**src/rtl/add_share_pkg.sv**
```systemverilog
// Shared defaults, state encoding and round-robin pointer helper
// for the shared-adder arbiter.
package add_share_pkg;

   localparam int N_REQ_DEF = 4;
   localparam int WIDTH_DEF = 32;

   localparam logic ST_EMPTY = 1'b0;
   localparam logic ST_FULL  = 1'b1;

   typedef enum logic {
      EMPTY = ST_EMPTY,
      FULL  = ST_FULL
   } state_e;

   function automatic int next_ptr(input int k, input int n);
      return (k + 1 >= n) ? 0 : k + 1;
   endfunction

endpackage

```
**src/rtl/add_share_arbiter_if.sv**
```systemverilog
// Requester and response bundle of the shared-adder arbiter.
// Carries o_rsp_ovf only when ADD_SHARE_OVF_EN is defined.
interface add_share_arbiter_if
   import add_share_pkg::*;
#(
   parameter int N_REQ = N_REQ_DEF,
   parameter int WIDTH = WIDTH_DEF,
   parameter int ID_W  = $clog2(N_REQ)
) ();

   logic [N_REQ-1:0]       i_req_valid;
   logic [N_REQ*WIDTH-1:0] i_req_op1;
   logic [N_REQ*WIDTH-1:0] i_req_op2;
   logic [N_REQ-1:0]       o_req_ready;
   logic                   o_rsp_valid;
   logic [ID_W-1:0]        o_rsp_id;
   logic [WIDTH-1:0]       o_rsp_data;
   logic                   i_rsp_ready;
`ifdef ADD_SHARE_OVF_EN
   logic                   o_rsp_ovf;
`endif

   modport master (
      output i_req_valid, i_req_op1, i_req_op2, i_rsp_ready,
`ifdef ADD_SHARE_OVF_EN
      input  o_rsp_ovf,
`endif
      input  o_req_ready, o_rsp_valid, o_rsp_id, o_rsp_data
   );

   modport slave (
      input  i_req_valid, i_req_op1, i_req_op2, i_rsp_ready,
`ifdef ADD_SHARE_OVF_EN
      output o_rsp_ovf,
`endif
      output o_req_ready, o_rsp_valid, o_rsp_id, o_rsp_data
   );

endinterface

```
**src/rtl/add_share_arbiter_rr_pick.sv**
```systemverilog
// Combinational round-robin picker: first set request at or
// above ptr, wrapping modulo N.
module rr_pick #(
   parameter int N     = 4,
   parameter int IDX_W = $clog2(N)
) (
   input  logic [N-1:0]     req,
   input  logic [IDX_W-1:0] ptr,
   output logic [N-1:0]     gnt,
   output logic [IDX_W-1:0] idx,
   output logic             any
);

   logic [IDX_W:0] j;

   always_comb begin
      gnt = '0;
      idx = '0;
      any = 1'b0;
      j   = '0;
      for (int i = 0; i < N; i++) begin
         j = {1'b0, ptr} + (IDX_W+1)'(i);
         if (j >= (IDX_W+1)'(N)) j = j - (IDX_W+1)'(N);
         if (!any && req[j[IDX_W-1:0]]) begin
            any = 1'b1;
            gnt[j[IDX_W-1:0]] = 1'b1;
            idx = j[IDX_W-1:0];
         end
      end
   end

endmodule

```
**src/rtl/add_share_arbiter.sv**
```systemverilog
// One shared adder arbitrated round-robin across N_REQ requesters,
// with a registered tagged response. ADD_SHARE_OVF_EN adds o_rsp_ovf.
module add_share_arbiter
   import add_share_pkg::*;
#(
   parameter int N_REQ = N_REQ_DEF,
   parameter int WIDTH = WIDTH_DEF,
   parameter int ID_W  = $clog2(N_REQ)
) (
   input logic             i_clk,
   input logic             i_rst,
   add_share_arbiter_if.slave bus
);

   state_e           state;
   logic [ID_W-1:0]  ptr;
   logic [ID_W-1:0]  win_idx;
   logic [ID_W-1:0]  rsp_id;
   logic [WIDTH-1:0] rsp_data;
   logic [N_REQ-1:0] gnt;
   logic             any;
   logic             can_accept;
   logic             acc;
   logic [WIDTH-1:0] op_a;
   logic [WIDTH-1:0] op_b;
   logic [WIDTH-1:0] sum;

   rr_pick #(.N(N_REQ), .IDX_W(ID_W)) u_pick (
      .req (bus.i_req_valid),
      .ptr (ptr),
      .gnt (gnt),
      .idx (win_idx),
      .any (any)
   );

   // Draining and reloading in the same cycle keeps throughput at one per cycle.
   assign can_accept = (state == EMPTY) || bus.i_rsp_ready;
   assign bus.o_req_ready = (can_accept && any && !i_rst) ? gnt : '0;
   assign acc = |(bus.i_req_valid & bus.o_req_ready);

   assign op_a = bus.i_req_op1[win_idx*WIDTH +: WIDTH];
   assign op_b = bus.i_req_op2[win_idx*WIDTH +: WIDTH];
   assign sum  = op_a + op_b;

   assign bus.o_rsp_valid = (state == FULL);
   assign bus.o_rsp_id    = rsp_id;
   assign bus.o_rsp_data  = rsp_data;

`ifdef ADD_SHARE_OVF_EN
   logic rsp_ovf;
   logic ovf_nxt;

   assign ovf_nxt = (op_a[WIDTH-1] == op_b[WIDTH-1]) &&
                    (sum[WIDTH-1] != op_a[WIDTH-1]);
   assign bus.o_rsp_ovf = rsp_ovf;

   always_ff @(posedge i_clk or posedge i_rst) begin
      if (i_rst)    rsp_ovf <= 1'b0;
      else if (acc) rsp_ovf <= ovf_nxt;
   end
`endif

   always_ff @(posedge i_clk or posedge i_rst) begin
      if (i_rst) begin
         state    <= EMPTY;
         ptr      <= '0;
         rsp_id   <= '0;
         rsp_data <= '0;
      end else begin
         if (acc) begin
            rsp_data <= sum;
            rsp_id   <= win_idx;
            ptr      <= ID_W'(next_ptr(int'(win_idx), N_REQ));
         end
         unique case (state)
            EMPTY: if (acc) state <= FULL;
            FULL:  if (bus.i_rsp_ready && !acc) state <= EMPTY;
            default: state <= EMPTY;
         endcase
      end
   end

endmodule

```
**src/flat_wrapper.sv**
```systemverilog
// flat-port wrapper written by rule: the top's interface ports become plain ports
module add_share_arbiter_flat import add_share_pkg::*;
#(
   parameter int N_REQ = N_REQ_DEF,
   parameter int WIDTH = WIDTH_DEF,
   parameter int ID_W  = $clog2(N_REQ)
)
  (i_clk, i_rst, bus_i_req_valid, bus_i_req_op1, bus_i_req_op2, bus_i_rsp_ready, bus_o_req_ready, bus_o_rsp_valid, bus_o_rsp_id, bus_o_rsp_data);
  add_share_arbiter_if #(.N_REQ(N_REQ), .WIDTH(WIDTH), .ID_W(ID_W)) bus_i ();
  input logic i_clk;
  input logic i_rst;
  input wire logic [$bits(bus_i.i_req_valid)-1:0] bus_i_req_valid;
  input wire logic [$bits(bus_i.i_req_op1)-1:0] bus_i_req_op1;
  input wire logic [$bits(bus_i.i_req_op2)-1:0] bus_i_req_op2;
  input wire logic [$bits(bus_i.i_rsp_ready)-1:0] bus_i_rsp_ready;
  output wire logic [$bits(bus_i.o_req_ready)-1:0] bus_o_req_ready;
  output wire logic [$bits(bus_i.o_rsp_valid)-1:0] bus_o_rsp_valid;
  output wire logic [$bits(bus_i.o_rsp_id)-1:0] bus_o_rsp_id;
  output wire logic [$bits(bus_i.o_rsp_data)-1:0] bus_o_rsp_data;
  assign bus_i.i_req_valid = bus_i_req_valid;
  assign bus_i.i_req_op1 = bus_i_req_op1;
  assign bus_i.i_req_op2 = bus_i_req_op2;
  assign bus_i.i_rsp_ready = bus_i_rsp_ready;
  assign bus_o_req_ready = bus_i.o_req_ready;
  assign bus_o_rsp_valid = bus_i.o_rsp_valid;
  assign bus_o_rsp_id = bus_i.o_rsp_id;
  assign bus_o_rsp_data = bus_i.o_rsp_data;
  add_share_arbiter #(.N_REQ(N_REQ), .WIDTH(WIDTH), .ID_W(ID_W)) u_core (.i_clk(i_clk), .i_rst(i_rst), .bus(bus_i));
endmodule
```
**config.mk**
```make
export PLATFORM = asap7
export DESIGN_NAME = add_share_arbiter_flat
export DESIGN_NICKNAME = d
export VERILOG_FILES = /design/src/rtl/add_share_pkg.sv /design/src/rtl/add_share_arbiter_if.sv /design/src/rtl/add_share_arbiter_rr_pick.sv /design/src/rtl/add_share_arbiter.sv /design/src/flat_wrapper.sv
export SDC_FILE = /design/constraint.sdc
export NUM_CORES = 1
export LEC_CHECK = 0
export BUFFER_PORTS_ARGS = -buffer_cell BUFx2_ASAP7_75t_R
export CAP_MARGIN = 10
export CORE_AREA = 2.5 2.5 20.5 20.7
export CORNER = TC
export CTS_BUF_LIST = BUFx2_ASAP7_75t_R BUFx4_ASAP7_75t_R BUFx8_ASAP7_75t_R
export DETAILED_ROUTE_END_ITERATION = 7
export DIE_AREA = 0 0 23 23.2
export HOLD_SLACK_MARGIN = 6.0
export SYNTH_ARGS = -nofsm -noshare
export SYNTH_HDL_FRONTEND = slang
export SYNTH_SLANG_ARGS = --single-unit
```
**constraint.sdc**
```tcl
# times in ps, capacitances in fF
create_clock -name i_clk -period 550 [get_ports i_clk]
set_input_delay 82.5 -clock i_clk [delete_from_list [all_inputs] [get_ports i_clk]]
set_output_delay 82.5 -clock i_clk [all_outputs]
set_load 5 [all_outputs]
```
**asap7_excerpts/config.mk**
```make
# Some lines of asap7/config.mk
# A value set with ?= is a default, which the design's own settings replace.
export DONT_USE_CELLS          = *x1p*_ASAP7* *xp*_ASAP7*
export DONT_USE_CELLS          += SDF* ICG*
export PLACE_DENSITY ?= 0.60
export MIN_ROUTING_LAYER       ?= M2
export MIN_CLK_ROUTING_LAYER   ?= M4
export MAX_ROUTING_LAYER       ?= M7
```
**asap7_excerpts/tech.lef**
```lef
# Some lines of asap7/lef/asap7_tech_1x_201209.lef
LAYER M2
  TYPE ROUTING ;
  DIRECTION HORIZONTAL ;
  WIDTH 0.018 ;
  PITCH 0.045 0.036 ;
END M2
LAYER M3
  TYPE ROUTING ;
  DIRECTION VERTICAL ;
  PITCH 0.036 ;
  WIDTH 0.018 ;
END M3
LAYER M4
  TYPE ROUTING ;
  DIRECTION HORIZONTAL ;
  PITCH 0.048 ;
  WIDTH 0.024 ;
END M4
LAYER M5
  TYPE ROUTING ;
  DIRECTION VERTICAL ;
  PITCH 0.048 ;
  WIDTH 0.024 ;
END M5
LAYER M6
  TYPE ROUTING ;
  DIRECTION HORIZONTAL ;
  PITCH 0.064 ;
  WIDTH 0.032 ;
END M6
LAYER M7
  TYPE ROUTING ;
  DIRECTION VERTICAL ;
  PITCH 0.064 ;
  WIDTH 0.032 ;
  TYPE ROUTING ;
  DIRECTION VERTICAL ;
END M7
# Some lines of asap7/lef/asap7sc7p5t_28_R_1x_220121a.lef
SITE asap7sc7p5t
  CLASS CORE ;
  SIZE 0.054 BY 0.270 ;
END asap7sc7p5t
```
**asap7_excerpts/setRC.tcl**
```tcl
# Some lines of asap7/setRC.tcl
# kohm/um and fF/um, for estimates until the routed wires are extracted.
set_layer_rc -layer M2 -resistance 4.62311E-02 -capacitance 1.84542E-01
set_layer_rc -layer M3 -resistance 3.63251E-02 -capacitance 1.53955E-01
set_layer_rc -layer M4 -resistance 2.03083E-02 -capacitance 1.89434E-01
set_layer_rc -layer M5 -resistance 1.93005E-02 -capacitance 1.71593E-01
set_layer_rc -layer M6 -resistance 1.18619E-02 -capacitance 1.76146E-01
set_layer_rc -layer M7 -resistance 1.25311E-02 -capacitance 1.47030E-01
set_wire_rc -signal -resistance 3.23151E-02 -capacitance 1.73323E-01
set_wire_rc -clock -resistance 5.13971E-02 -capacitance 1.44549E-01
```
**asap7_excerpts/cells.lib**
```liberty
/* An excerpt, not the whole library; the values are those that the flow read. Cells: for some kinds
   of gate, the type with the most instances after synthesis of run 1. It also covers part of the
   worst setup path after synthesis of run 1. Delay tables are given for some arcs of that path, cut
   to the rows and columns near its slews and loads. Of an arc's conditions, only those that set its
   delay on the path are kept. Units and nominal conditions, the same in each file, are given once.
   Everything else is left out. */
/* asap7/lib/NLDM/asap7sc7p5t_AO_RVT_TT_nldm_211120.lib.gz */
library (asap7sc7p5t_AO_RVT_TT_nldm_211120) {
  delay_model : table_lookup;
  capacitive_load_unit (1,ff);
  leakage_power_unit : "1pW";
  time_unit : "1ps";
  voltage_unit : "1V";
  nom_temperature : 25;
  nom_voltage : 0.7;
  operating_conditions (PVT_0P7V_25C) {
    process : 1;
    temperature : 25;
    voltage : 0.7;
  }
  lu_table_template (delay_template_7x7_x1) {
    variable_1 : input_net_transition;
    variable_2 : total_output_net_capacitance;
  }
  cell (AO211x2_ASAP7_75t_R) {
    area : 0.23328;
    leakage_power () {
      value : 187.765;
    }
    pin (Y) {
      direction : output;
      function : "(A1 * A2) + (B) + (C)";
    }
    pin (A1) {
      direction : input;
      capacitance : 0.904652;
      rise_capacitance : 0.889725;
      fall_capacitance : 0.904652;
    }
    pin (A2) {
      direction : input;
      capacitance : 0.85239;
      rise_capacitance : 0.844793;
      fall_capacitance : 0.85239;
    }
    pin (B) {
      direction : input;
      capacitance : 0.820134;
      rise_capacitance : 0.806436;
      fall_capacitance : 0.820134;
    }
    pin (C) {
      direction : input;
      capacitance : 0.859869;
      rise_capacitance : 0.859869;
      fall_capacitance : 0.858046;
    }
  }
  cell (AOI211x1_ASAP7_75t_R) {
    area : 0.17496;
    pin (Y) {
      direction : output;
      function : "(!A1 * !B * !C) + (!A2 * !B * !C)";
      timing () {
        related_pin : "B";
        timing_sense : negative_unate;
        timing_type : combinational;
        when : "(!A1 * A2 * !C)";
        cell_rise (delay_template_7x7_x1) {
          index_1 ("10, 20, 40");
          index_2 ("0.72, 1.44, 2.88");
          values ( \
            "14.2052, 18.4741, 26.8964", \
            "16.6929, 21.0094, 29.4314", \
            "20.1938, 25.3675, 34.4912" \
          );
        }
      }
    }
    pin (A1) {
      direction : input;
      capacitance : 0.821352;
      rise_capacitance : 0.813361;
      fall_capacitance : 0.821352;
    }
    pin (A2) {
      direction : input;
      capacitance : 0.905058;
      rise_capacitance : 0.889274;
      fall_capacitance : 0.905058;
    }
    pin (B) {
      direction : input;
      capacitance : 0.880672;
      rise_capacitance : 0.866963;
      fall_capacitance : 0.880672;
    }
    pin (C) {
      direction : input;
      capacitance : 0.96419;
      rise_capacitance : 0.96419;
      fall_capacitance : 0.96351;
    }
  }
}
/* asap7/lib/NLDM/asap7sc7p5t_INVBUF_RVT_TT_nldm_220122.lib.gz */
library (asap7sc7p5t_INVBUF_RVT_TT_nldm_211120) {
  lu_table_template (delay_template_7x7_x1) {
    variable_1 : input_net_transition;
    variable_2 : total_output_net_capacitance;
  }
  cell (BUFx2_ASAP7_75t_R) {
    area : 0.0729;
    leakage_power () {
      value : 136.426;
    }
    pin (Y) {
      direction : output;
      function : "A";
      timing () {
        related_pin : "A";
        timing_sense : positive_unate;
        timing_type : combinational;
        cell_fall (delay_template_7x7_x1) {
          index_1 ("5, 10, 20");
          index_2 ("2.88, 5.76, 11.52");
          values ( \
            "21.5177, 26.7805, 36.4587", \
            "23.2247, 28.4881, 38.1668", \
            "26.8191, 32.0155, 41.7962" \
          );
        }
      }
    }
    pin (A) {
      direction : input;
      capacitance : 0.534279;
      rise_capacitance : 0.534279;
      fall_capacitance : 0.53423;
    }
  }
  cell (BUFx6f_ASAP7_75t_R) {
    area : 0.1458;
    pin (Y) {
      direction : output;
      function : "A";
      timing () {
        related_pin : "A";
        timing_sense : positive_unate;
        timing_type : combinational;
        cell_fall (delay_template_7x7_x1) {
          index_1 ("5, 10");
          index_2 ("2.88, 5.76, 11.52");
          values ( \
            "15.8558, 18.1043, 21.8641", \
            "17.6858, 19.9362, 23.7036" \
          );
        }
      }
    }
    pin (A) {
      direction : input;
      capacitance : 1.20287;
      rise_capacitance : 1.20169;
      fall_capacitance : 1.20287;
    }
  }
  cell (INVx1_ASAP7_75t_R) {
    area : 0.04374;
    leakage_power () {
      value : 51.1588;
    }
    pin (Y) {
      direction : output;
      function : "!A";
      timing () {
        related_pin : "A";
        timing_sense : negative_unate;
        timing_type : combinational;
        cell_fall (delay_template_7x7_x1) {
          index_1 ("10, 20, 40");
          index_2 ("0.72, 1.44, 2.88");
          values ( \
            "7.71302, 10.1596, 14.8368", \
            "10.1061, 13.3743, 18.4017", \
            "13.269, 17.8226, 24.5832" \
          );
        }
      }
    }
    pin (A) {
      direction : input;
      capacitance : 0.619928;
      rise_capacitance : 0.619928;
      fall_capacitance : 0.619647;
    }
  }
}
/* asap7/lib/NLDM/asap7sc7p5t_OA_RVT_TT_nldm_211120.lib.gz */
library (asap7sc7p5t_OA_RVT_TT_nldm_211120) {
  lu_table_template (delay_template_7x7_x1) {
    variable_1 : input_net_transition;
    variable_2 : total_output_net_capacitance;
  }
  cell (OA211x2_ASAP7_75t_R) {
    area : 0.11664;
    leakage_power () {
      value : 158.446;
    }
    pin (Y) {
      direction : output;
      function : "(A1 * B * C) + (A2 * B * C)";
      timing () {
        related_pin : "C";
        timing_sense : positive_unate;
        timing_type : combinational;
        when : "(A1 * A2 * B)";
        cell_fall (delay_template_7x7_x1) {
          index_1 ("10, 20");
          index_2 ("1.44, 2.88, 5.76");
          values ( \
            "38.6479, 42.7264, 49.1665", \
            "42.104, 46.1781, 52.5883" \
          );
        }
      }
    }
    pin (A1) {
      direction : input;
      capacitance : 0.488092;
      rise_capacitance : 0.483123;
      fall_capacitance : 0.488092;
    }
    pin (A2) {
      direction : input;
      capacitance : 0.516908;
      rise_capacitance : 0.516651;
      fall_capacitance : 0.516908;
    }
    pin (B) {
      direction : input;
      capacitance : 0.393812;
      rise_capacitance : 0.393812;
      fall_capacitance : 0.387549;
    }
    pin (C) {
      direction : input;
      capacitance : 0.404454;
      rise_capacitance : 0.404454;
      fall_capacitance : 0.395856;
    }
  }
}
/* asap7/lib/NLDM/asap7sc7p5t_SIMPLE_RVT_TT_nldm_211120.lib.gz */
library (asap7sc7p5t_SIMPLE_RVT_TT_nldm_211120) {
  lu_table_template (delay_template_7x7_x1) {
    variable_1 : input_net_transition;
    variable_2 : total_output_net_capacitance;
  }
  cell (AND2x2_ASAP7_75t_R) {
    area : 0.08748;
    leakage_power () {
      value : 149.786;
    }
    pin (Y) {
      direction : output;
      function : "(A * B)";
    }
    pin (A) {
      direction : input;
      capacitance : 0.483326;
      rise_capacitance : 0.483326;
      fall_capacitance : 0.470103;
    }
    pin (B) {
      direction : input;
      capacitance : 0.526322;
      rise_capacitance : 0.526025;
      fall_capacitance : 0.526322;
    }
  }
  cell (AND5x2_ASAP7_75t_R) {
    area : 0.2916;
    pin (Y) {
      direction : output;
      function : "(A * B * C * D * E)";
      timing () {
        related_pin : "A";
        timing_sense : positive_unate;
        timing_type : combinational;
        cell_fall (delay_template_7x7_x1) {
          index_1 ("10, 20, 40");
          index_2 ("5.76, 11.52, 23.04");
          values ( \
            "29.849, 39.5447, 58.3875", \
            "33.58, 43.291, 62.1465", \
            "40.1092, 49.8177, 68.6401" \
          );
        }
      }
    }
    pin (A) {
      direction : input;
      capacitance : 0.997415;
      rise_capacitance : 0.99156;
      fall_capacitance : 0.997415;
    }
    pin (B) {
      direction : input;
      capacitance : 0.948971;
      rise_capacitance : 0.948971;
      fall_capacitance : 0.914831;
    }
    pin (C) {
      direction : input;
      capacitance : 0.977818;
      rise_capacitance : 0.977818;
      fall_capacitance : 0.94302;
    }
    pin (D) {
      direction : input;
      capacitance : 0.947618;
      rise_capacitance : 0.947618;
      fall_capacitance : 0.90668;
    }
    pin (E) {
      direction : input;
      capacitance : 0.934934;
      rise_capacitance : 0.934934;
      fall_capacitance : 0.895598;
    }
  }
  cell (FAx1_ASAP7_75t_R) {
    area : 0.20412;
    pin (CON) {
      direction : output;
      function : "(!A * !B) + (!A * !CI) + (!B * !CI)";
      timing () {
        related_pin : "CI";
        timing_sense : negative_unate;
        timing_type : combinational;
        when : "(!A * B)";
        cell_rise (delay_template_7x7_x1) {
          index_1 ("10, 20");
          index_2 ("0.72, 1.44, 2.88");
          values ( \
            "20.0723, 25.8776, 37.3081", \
            "23.0903, 28.9828, 40.3977" \
          );
        }
      }
    }
    pin (SN) {
      direction : output;
      function : "(A * B * !CI) + (A * !B * CI) + (!A * B * CI) + (!A * !B * !CI)";
    }
    pin (A) {
      direction : input;
      capacitance : 1.82696;
      rise_capacitance : 1.82329;
      fall_capacitance : 1.82696;
    }
    pin (B) {
      direction : input;
      capacitance : 1.99671;
      rise_capacitance : 1.99586;
      fall_capacitance : 1.99671;
    }
    pin (CI) {
      direction : input;
      capacitance : 1.49446;
      rise_capacitance : 1.4923;
      fall_capacitance : 1.49446;
    }
  }
}
```
Yosys cells after proc, flatten, opt, wreduce, memory -nomap -nowiden
Cells that the tools add are included.
Widths: inputs -> output; s select.
- register bits: 37
- latch bits: 0
- memory bits (writable): 0
- memory bits (read-only): 0
- input port bits: 263
- output and inout bits: 39
- logic and storage cells: 87
- memories: 0
- add/sub/neg operators: 9
- multiply operators: 0
- divide/modulo/power cells: 0
- magnitude comparators: 13
- equal/unequal tests: 0
- shift-type cells: 2
- muxes and demuxes: 37
- bitwise gates (word level): 5
- reduce and logical (&&, ||, !) cells: 17
- operator list (cell ; count):
    $shiftx 128x8->32 ; 2
    $add 32x32->32 ; 1
    $mux 4 ; 5
    $mux 2 ; 9
    $mux 1 ; 14
    $ge 3x3->1 const B ; 4
    $lt 2x3->1 const B ; 4
    $or 4x4->4 ; 3
    $logic_and 1x1->1 ; 10
    $bmux 1 s2 ; 4
    $demux 1 s2 ; 4
    $ge 2x1->1 const B ; 4
    $sub 2x1->2 const B ; 4
    $add 2x1->3 const B ; 2
    $add 2x2->3 const B ; 2
    $logic_not 1->1 ; 5
    $and 4x4->4 ; 1
    $reduce_or 4->1 ; 1
    $ge 2x3->1 const B ; 1
    $pmux 1 s2 ; 1
    $logic_or 1x1->1 ; 1
    $not 1->1 ; 1

Longest topological paths before layout
Gate-level depths: netlist of run 1.
- word-level depth: 23
- mapped depth: 17
- depth with buffers taken out: 13

Cells and area by module
Synthesis of run 1 repeated with hierarchy kept, for this count alone.
- cells, all modules: 961
- area, all modules: 109.992 sq um
- modules (own cells, without submodules) (module ; instances ; cells each ; area an instance (sq um)):
    add_share_arbiter ; 1 ; 932 ; 106.755
    rr_pick ; 1 ; 29 ; 3.237

Least setup slack after synthesis of run 1
No wires, ideal clock.
- kind: input -> register
- start point: input port bus_i_req_valid[2]
- end point: register u_core.rsp_data[30], in the netlist u_core.bus.o_rsp_data[30]
- arrival: 501.1 ps
- slack: 22.4 ps
- cell stages on the path: 15
- buffers on the path: 3
- path through: BUFx6f OA211x2 BUFx3 BUFx2 OA211x2 AO211x2 AND2x2 FAx1 INVx1 OA211x2 OA211x2 OA31x2 AND5x2 OA211x2 AOI211x1
- word-level cells in the longest chain between the ends: 17
- elaborated cells on any way between the ends: 37
- RTL lines (what ; RTL line ; source):
    start: declaration ; flat_wrapper.sv:12 ; input wire logic [$bits(bus_i.i_req_valid)-1:0] bus_i_req_valid;
    parallel branches: the longest is 17 deep, another holds $bmux 1 s2 ; -- ;
    end signal: assignment ; add_share_arbiter.sv:71 ; rsp_data <= sum;
    end: declaration ; add_share_arbiter.sv:19 ; logic [WIDTH-1:0] rsp_data;
Parallel ways; which one is timed is not known. The select of a mux whose other input is x is not followed.
A chain may end at the register's enable or synchronous reset.

Worst setup path in the final report of run 1
- start point: register u_core.ptr[1]
- end point: register u_core.rsp_data[26], in the netlist u_core.bus.o_rsp_data[26]
- word-level cells in the longest chain between the ends: 19
- elaborated cells on any way between the ends: 72
- RTL lines (what ; RTL line ; source):
    start: declaration ; add_share_arbiter.sv:16 ; logic [ID_W-1:0] ptr;
    start signal: assignment ; add_share_arbiter.sv:73 ; ptr <= ID_W'(next_ptr(int'(win_idx), N_REQ));
    parallel branches: the longest is 19 deep, another holds $add 2x1->3 ; -- ;
Parallel ways; which one is timed is not known. The select of a mux whose other input is x is not followed.

Cells and area after synthesis of run 1, for the excerpt's cell types
- cells by type (cell ; count ; area (sq um)):
    OA211x2 ; 147 ; 17.146
    AO211x2 ; 98 ; 22.861
    AOI211x1 ; 61 ; 10.673
    AND2x2 ; 57 ; 4.986
    BUFx2 ; 48 ; 3.499
    INVx1 ; 46 ; 2.012
    BUFx6f ; 17 ; 2.479
    AND5x2 ; 1 ; 0.292
    FAx1 ; 1 ; 0.204
    other types (36) ; 444 ; 62.709
    total ; 920 ; 126.861

Slew, load and delay along the worst setup path after synthesis of run 1
No wires, ideal clock.
- kind: input -> register
- input arrival: 82.5 ps
- arcs (cell ; arc ; transitions ; input transition (ps) ; fanout ; output load (fF) ; arc delay (ps) ; output arrival (ps)):
    BUFx6f ; A -> Y ; fall -> fall ; 0.0 ; 7 ; 4.90 ; 15.6 ; 98.1
    OA211x2 ; C -> Y ; fall -> fall ; 10.3 ; 3 ; 2.93 ; 42.9 ; 141.0
    BUFx3 ; A -> Y ; fall -> fall ; 20.7 ; 10 ; 4.93 ; 27.1 ; 168.1
    BUFx2 ; A -> Y ; fall -> fall ; 15.8 ; 10 ; 4.88 ; 28.9 ; 197.1
    OA211x2 ; A1 -> Y ; fall -> fall ; 20.9 ; 1 ; 0.86 ; 33.9 ; 230.9
    AO211x2 ; C -> Y ; fall -> fall ; 13.6 ; 2 ; 0.86 ; 23.6 ; 254.5
    AND2x2 ; A -> Y ; fall -> fall ; 9.1 ; 2 ; 1.97 ; 22.6 ; 277.1
    FAx1 ; CI -> CON ; fall -> rise ; 11.7 ; 1 ; 0.62 ; 19.8 ; 296.9
    INVx1 ; A -> Y ; rise -> fall ; 33.0 ; 2 ; 1.37 ; 15.9 ; 312.8
    OA211x2 ; C -> Y ; fall -> fall ; 17.2 ; 2 ; 0.99 ; 39.9 ; 352.7
    OA211x2 ; A1 -> Y ; fall -> fall ; 14.1 ; 4 ; 2.57 ; 36.9 ; 389.6
    OA31x2 ; A1 -> Y ; fall -> fall ; 19.5 ; 5 ; 4.21 ; 33.7 ; 423.3
    AND5x2 ; A -> Y ; fall -> fall ; 22.5 ; 4 ; 3.42 ; 30.5 ; 453.8
    OA211x2 ; A1 -> Y ; fall -> fall ; 17.6 ; 1 ; 0.88 ; 33.1 ; 486.9
    AOI211x1 ; B -> Y ; fall -> rise ; 13.7 ; 1 ; 0.56 ; 14.2 ; 501.1
- arrival: 501.1 ps
- data required time: 523.5 ps
- slack: 22.4 ps

==> metrics, run 1 <==
chip width 23 µm; number of global-route vias before repair between 10000 and 15000; M4 Use GR 0.0604; CP dominant cell by count BUFx6f; register area share after synthesis 0.111; nature of the critical path endpoint register; initial core utilization 0.397; Leak 125 nW; setup tns final 0 ps; syn avg cell area 0.138 µm²; Worst path max stage delay 63 ps; WHS Path Cells 3; Least-Margin Pin Slew around 120 ps; chip height 23.2 µm; Seq pwr share 0.069; Area growth, synth to finish 29.6%; post-cts repair resize count 0; post-layout minimum cycle time 531 ps; M3 Track Usage GR 0.168; Post-DRT Antenna Nets 0; final hold vios 0; CTS tree built; CTS root buffer BUFx4; GR Layer Usage M2 0.196; critical path class reg2reg; crit-path max FO 30; Post-DP Area 163 µm²; post-layout util 0.515; Crit path buffers/inverters 5; RD Place Congestion 0.593; largest net degree at the start of global routing 52; Logic pwr share 0.912; r2r endpoint u_core.bus.o_rsp_data[26]$_DFFE_PP0P_; setup slack, reg-to-reg 19 ps; dpl ws 2.36 ps; most frequent cells in the layout BUFx2 (301), BUFx3 (157), OA211x2 (147); DR DRC count 0; Multi-input gate area 101 µm²; hpwl dp 3920 µm; M2 Wirelength 1580 µm; status finished, final reports clean; Sw Ratio 0.452; Fin Clk Skew roughly 4.5 ps; clock share of power 0.019; CP Data Required Time 589 ps; gr ovfl total 0; # port buffers 301; most used routing layer M2; Tot GR Track Use 0.0957; CTS H-tree depth 2; fin area 164 µm²; crit path DAT 570 ps; Ys Warns 1; HP Class in2reg; startpoint types register; cell family with most CP delay compound AO/OA/AOI/OAI gates; hold endpoint u_core.bus.o_rsp_valid$_DFF_PP0_; share of cells above drive strength 1 0.704; DRT Wirelength ~4400 µm; DR vias/cell 7.86; DR WL M4 639 µm; Ant. Diodes 0; Num CTS Buffers 5; Cell Area, Synth 127 µm²; register area 14.0 µm²; Num Clock Sinks 37; flops & latches, synth 37; switching power ~0.0011 W; worst-skew pair later-pin latency between 50 and 60 ps; die area 534 µm²; Max-Cap Viols 0; PD cells 14600 nW/µm²; Longest Clk Path Bufs 2; Ports about 300; Cells after Synth 920; fin. max-slew vios 0; Vias 11750; worst hold path startpoint bus_i_rsp_ready; detailed-router iteration count before antenna repair 5; Crit-path slowest cell DFFASRHQNx1; final worst setup slack 18.7 ps; commonest non-fill, non-tap cell in the layout BUFx2; WL per Instance 2.97 µm; Cell Int Power 0.00131 W; global-route wire length before repair 6420 µm; routed length on M3 1820 µm; R2R depth 15; r2r startpoint u_core.ptr[1]$_DFFE_PP0P_; post-synth cell types 45; # hold bufs at CTS 0; Max Freq around 1900 MHz; period utilization 0.966; fill count between 1500 and 2000; CTS clock-pin slew for the worst setup and hold paths between 20 and 25 ps; # setup viols final 0; relative slew slack 0.633; # nets final 1625; asr flop ratio synth 1.00; unrepaired setup endpoints after global routing no; crit-path cells BUFx6f, INVx1, AOI221x1, BUFx6f, OAI21x1, BUFx6f, BUFx10, AOI211x1, AOI21x1, XOR2x2, AND4x1, AND2x2, AO221x2, OA21x2, OA31x2; drt initial violations 308; Worst IR Drop VDD 0.00410 V; FP Rows 66; Main synth FF type DFFASRHQNx1; core area 319 µm²
-- flip-flops by register name, summed over array words and instances, names as in the netlist --
| name | flops |
|---|---|
| u_core.bus.o_rsp_valid | 1 |
| u_core.bus.o_rsp_data | 32 |
| u_core.bus.o_rsp_id | 2 |
| u_core.ptr | 2 |
-- synthesized netlist by cell type, types with 4 or more instances --
| cell type | count | area (µm²) |
|---|---|---|
| AND2x2 | 57 | 4.99 |
| BUFx6f | 17 | 2.48 |
| OR4x1 | 12 | 1.22 |
| BUFx12f | 4 | 1.05 |
| OR2x2 | 18 | 1.57 |
| BUFx3 | 22 | 1.92 |
| OA211x2 | 147 | 17.1 |
| AO31x2 | 18 | 4.20 |
| MAJx2 | 23 | 3.02 |
| AOI221x1 | 7 | 1.43 |
| AO211x2 | 98 | 22.9 |
| BUFx4f | 4 | 0.467 |
| BUFx2 | 48 | 3.50 |
| AO21x1 | 45 | 3.94 |
| XNOR2x2 | 9 | 1.44 |
| OA21x2 | 38 | 3.88 |
| OAI21x1 | 6 | 0.700 |
| AND4x1 | 38 | 3.88 |
| AO22x1 | 7 | 0.919 |
| AOI21x1 | 21 | 2.45 |
| AOI22x1 | 9 | 1.31 |
| AO221x1 | 7 | 1.02 |
| NOR2x1 | 11 | 0.962 |
| AOI211x1 | 61 | 10.7 |
| DFFASRHQNx1 | 37 | 14.0 |
| OA31x2 | 6 | 1.31 |
| NAND2x1 | 31 | 2.71 |
| XOR2x2 | 30 | 4.81 |
| INVx1 | 46 | 2.01 |
| OR3x1 | 5 | 0.437 |
| AND3x1 | 16 | 1.40 |
-- power groups by stage --
stage | Combinational [W] | Sequential, W | Clock, W
finish | 0.00219 | 0.000164 | 0.0000455
global route | 0.00228 | 0.000167 | 0.0000493
CTS | 0.00218 | 0.000169 | 0.0000466
detailed placement | 0.00218 | 0.000171 | 0
global placement | 0.00216 | 0.000171 | 0
floorplan | 0.00164 | 0.000164 | 0
-- layout make-up --
| type | count | area share |
|---|---|---|
| sequential | 37 | 0.0853 |
| inverter | 46 | 0.0122 |
| multi-input combinational | 741 | 0.617 |
| clock inverter | 3 | 0.00124 |
| clock buffer | 5 | 0.00310 |
| tap | 132 | 0.0234 |
| timing repair buffer | 493 | 0.248 |
| tie | 37 | 0.00984 |
-- worst max-delay path by stage --
| stage | start | slack, ps | end | depth (start not counted) |
|---|---|---|---|---|
| finish | u_core.ptr[1]$_DFFE_PP0P_ | 19 | u_core.bus.o_rsp_data[26]$_DFFE_PP0P_ | 15 |
| global route | u_core.ptr[1]$_DFFE_PP0P_ | 3 | u_core.bus.o_rsp_data[26]$_DFFE_PP0P_ | 15 |
| CTS | u_core.ptr[0]$_DFFE_PP0P_ | 6 | u_core.bus.o_rsp_data[16]$_DFFE_PP0P_ | 14 |
| detailed placement | bus_i_req_valid[1] | 2 | u_core.bus.o_rsp_data[30]$_DFFE_PP0P_ | 16 |
| global placement | bus_i_req_valid[3] | 8 | u_core.bus.o_rsp_data[16]$_DFFE_PP0P_ | 16 |
| floorplan | bus_i_req_valid[2] | 22 | u_core.bus.o_rsp_data[30]$_DFFE_PP0P_ | 15 |
-- what timing repair did --
item                       in CTS  in global routing
hold endpoints to repair        0                  0
setup endpoints to repair       0                 18
setup buffers                   0                  3
-- cell families after synthesis --
logic type               share of synthesized area
AO/OA/AOI/OAI                                0.576
AND/OR/NAND/NOR                              0.148
buffers and inverters                       0.0901
XOR/XNOR                                    0.0493
flip-flops                                   0.111
adder cells (fa/ha/maj)                     0.0254
other                                     0.000345
-- worst reg2reg max path, delay by kind of cell, from the launching register on --
kind | cells | stage delay, ps
compound gates | 7 | 207
buf+inv | 5 | 133
simple gates | 2 | 70
flops | 1 | 63
xor+xnor | 1 | 41
-- stage by stage --
stage	total power, W	cells	hold WS (ps)
final	0.00240	1494	54.9
after CTS	0.00239	1491	53.6
after global placement	0.00233	1483	66.2
after global routing	0.00249	1494	52.3
after detailed placement	0.00235	1483	66.1
after floorplan	0.00180	956	60.9
-- routing by layer --
metal	vias to the layer above	part of all wire
M3	737	0.41
M4	187	0.14
M5	0	0.089
M6	0	0
M1	4487	-
M2	6339	0.36
M7	-	0
(Power assumes the default switching activity.)
==> run 2: changes to the inputs <==
Settings changed: ABC_AREA set to 1, CORE_AREA 2.5 2.5 20.5 20.7 to 2.5 2.5 23 23.2, DIE_AREA 0 0 23 23.2 to 0 0 25.5 25.7.
==> metrics, run 2 <==
Area growth, synth to finish 34.7%; DR DRC count 0 (unchanged); r2r endpoint u_core.bus.o_rsp_data[30]$_DFFE_PP0P_; Cells after Synth 1541 (+68%); startpoint types register; Crit-path slowest cell DFFASRHQNx1; most area-hungry cell type in the Yosys netlist OAI21x1; period utilization 1.10 (+0.131); Num Clock Sinks 37 (unchanged); post-synth top area share 0.160 (-0.0203); Max-Cap Viols 0 (unchanged); most frequent cell after synthesis INVx1; Compound-Gate Fraction of Synth Area 0.349 (-0.227); Fin Clk Skew 3.21 ps (-1.30 ps); relative slew slack 0.608 (-0.0243); syn avg cell area 0.107 µm² (-22%); failing checks negative setup slack; hpwl dp 4760 µm (+21%); fill count 2388 (+33%); detailed-router iteration count before antenna repair 4 (-1); Multi-input gate area 130 µm² (+28%); worst-skew pair later-pin latency 55 ps (-2 ps); adder-cell share of the synthesized area 0.00123 (-0.0242); crit path DAT 641 ps (+71 ps); CP Data Required Time 588 ps (about the same); post-layout minimum cycle time 603 ps (+71.9 ps); WHS Path Cells 2 (-1); asr flop ratio synth 1.00 (unchanged); DRT Wirelength 5210 µm (+18%); chip width 25.5 µm (+11%); commonest non-fill, non-tap cell in the layout BUFx2; M2 Wirelength 1930 µm (+22%); share of cells above drive strength 1 0.411 (-0.293); Ys Warns 1 (unchanged); R2R depth 24 (+9); register area share after synthesis 0.0847 (-0.0258); hold endpoint u_core.bus.o_rsp_valid$_DFF_PP0_; nature of the critical path endpoint register; routed length on M3 2210 µm (+21%); Cell Area, Synth 166 µm² (+31%); register area 14.0 µm² (unchanged); crit-path cells BUFx6f, INVx6, NOR2x2, BUFx3, OAI21x1, AOI21x1, NAND2x2, NAND2x2, BUFx12f, BUFx12f, BUFx3, AOI21x1, OAI21x1, NAND2x1, XNOR2x2, NOR2x1, NAND2x1, NOR2x1, NAND2x1, INVx1, OAI21x1, AOI21x1, OAI21x1, NAND2x1; # hold bufs at CTS 0 (unchanged); XOR/XNOR Fraction of Synth Area 0.0781 (+0.0288); chip height 25.7 µm (+11%); unrepaired setup endpoints after global routing yes; HP Class in2reg; critical path class reg2reg; final worst setup slack -53.2 ps (-71.9 ps); DR WL M4 764 µm (+20%); flops & latches, synth 37 (unchanged); largest family of logic cells by synthesized area compound AO/OA/AOI/OAI gates; RD Place Congestion 0.607 (+2.3%); crit-path max FO 19 (-37%); dpl ws -59.8 ps (-62.2 ps); # nets final 2416 (+49%); Ports 302 (unchanged); initial core utilization 0.401 (+0.00347); drt initial violations 134 (-56%); Worst path max stage delay 69 ps (+6 ps); Longest Clk Path Bufs 2 (unchanged); Max Freq 1660 MHz (-12%); fin. max-slew vios 0 (unchanged); DR vias/cell 6.37 (-19%); most frequent cells in the layout BUFx2 (300), INVx1 (291), BUFx3 (264); status finished with violations; die area 655 µm² (+23%); post-synth cell types 35 (-22%); r2r startpoint u_core.ptr[0]$_DFFE_PP0P_; FP Rows 75 (+14%); CTS tree built; Main synth FF type DFFASRHQNx1; top cells by count, synth INVx1 (298), OAI21x1 (227), AOI21x1 (217), NAND2x1 (184), NOR2x1 (158); number of global-route vias before repair 13823 (+27%); CTS H-tree depth 2 (unchanged); CTS clock-pin slew for the worst setup and hold paths 21 ps (-4 ps); global-route wire length before repair 7770 µm (+21%); # port buffers 301 (unchanged); final hold vios 0 (unchanged); simple-gate share of the synthesized area 0.344 (+0.195); # setup viols final 27 (+27); WL per Instance 2.26 µm (-24%); Least-Margin Pin Slew 125 ps (+7.77 ps); largest net degree at the start of global routing 41 (-21%); Tot GR Track Use 0.0936 (-0.00212); max reg flops 32 (unchanged); worst hold path startpoint bus_i_rsp_ready; core area 413 µm² (+29%); Ant. Diodes 0 (unchanged); setup slack, reg-to-reg -53 ps (-72 ps); gr ovfl total 0 (unchanged); Post-DRT Antenna Nets 0 (unchanged); Vias 14660 (+25%); Synth area leaders OAI21x1 (16%), AOI21x1 (15%), NAND2x1 (9.7%), DFFASRHQNx1 (8.5%), NOR2x1 (8.3%); Num CTS Buffers 5 (unchanged); CTS root buffer BUFx4
run 2: cell count changes after synthesis, sizes merged, moves of 147 or more:
cell	previous run	this run
AOI21	21	217
INV	46	302
NAND2	32	219
NOR2	11	176
OA211	147	0
OAI21	6	227
run 2: layer usage:
layer	global-route usage	share of wire
M2	0.204	0.37
M3	0.164	0.42
M4	0.0601	0.15
M5	0.0343	0.059
M6	0	0
M7	0	0
run 2: cell type report:
cell class	instances	share of cell area
clock buffers	7	0.00340
inverters	302	0.0602
multi-input cells	1119	0.583
flip-flops and latches	37	0.0629
repair buffers	650	0.263
well taps	150	0.0196
tie cells	37	0.00726
run 2: worst max path at each step:
stage                              startpoint                               endpoint  slack [ps]
floorplan           u_core.ptr[0]$_DFFE_PP0P_  u_core.bus.o_rsp_data[24]$_DFFE_PP0P_         -29
global placement           bus_i_req_valid[2]  u_core.bus.o_rsp_data[31]$_DFFE_PP0P_         -54
detailed placement         bus_i_req_valid[2]  u_core.bus.o_rsp_data[31]$_DFFE_PP0P_         -60
CTS                 u_core.ptr[0]$_DFFE_PP0P_  u_core.bus.o_rsp_data[31]$_DFFE_PP0P_         -43
global route        u_core.ptr[0]$_DFFE_PP0P_  u_core.bus.o_rsp_data[25]$_DFFE_PP0P_         -70
finish              u_core.ptr[0]$_DFFE_PP0P_  u_core.bus.o_rsp_data[30]$_DFFE_PP0P_         -53
run 2: timing repair:
item / CTS / global route
setup endpoints to repair: 28 / 31
pin swaps: 4 / 31
gates cloned: 0 / 3
setup buffers: 10 / 35
resized for setup: 33 / 65
run 2: through the flow:
step                      setup TNS, ps  hold WS (ps)  std cells   util  instance area [µm²]
after global routing              -1665          32.4       2302  0.540                  223
after floorplan                    -204          54.8       1577      -                  168
after global placement            -1107          56.2       2248  0.516                  213
after CTS                          -795          33.6       2265  0.524                  217
final                             -1017          36.1       2302  0.540                  223
after detailed placement          -1290          57.3       2248  0.516                  213
run 2: worst max-delay path, delay by kind of cell, from the launching register on:
| kind | cells | cell delay (ps) |
|---|---|---|
| compound gates | 7 | 116 |
| simple gates | 9 | 167 |
| flops | 1 | 69 |
| xor+xnor | 1 | 47 |
| buf+inv | 7 | 159 |
run 2: kinds of logic after synthesis:
logic type               Yosys count
AND/OR/NAND/NOR                  544
AO/OA/AOI/OAI                    494
buffers and inverters            384
XOR/XNOR                          80
flip-flops                        37
adder cells (fa/ha/maj)            1
other                              1
Power of run 2 is left out: the tool's default activity adds up to more than one toggle a clock period on the data nets, which glitch-free logic cannot reach.
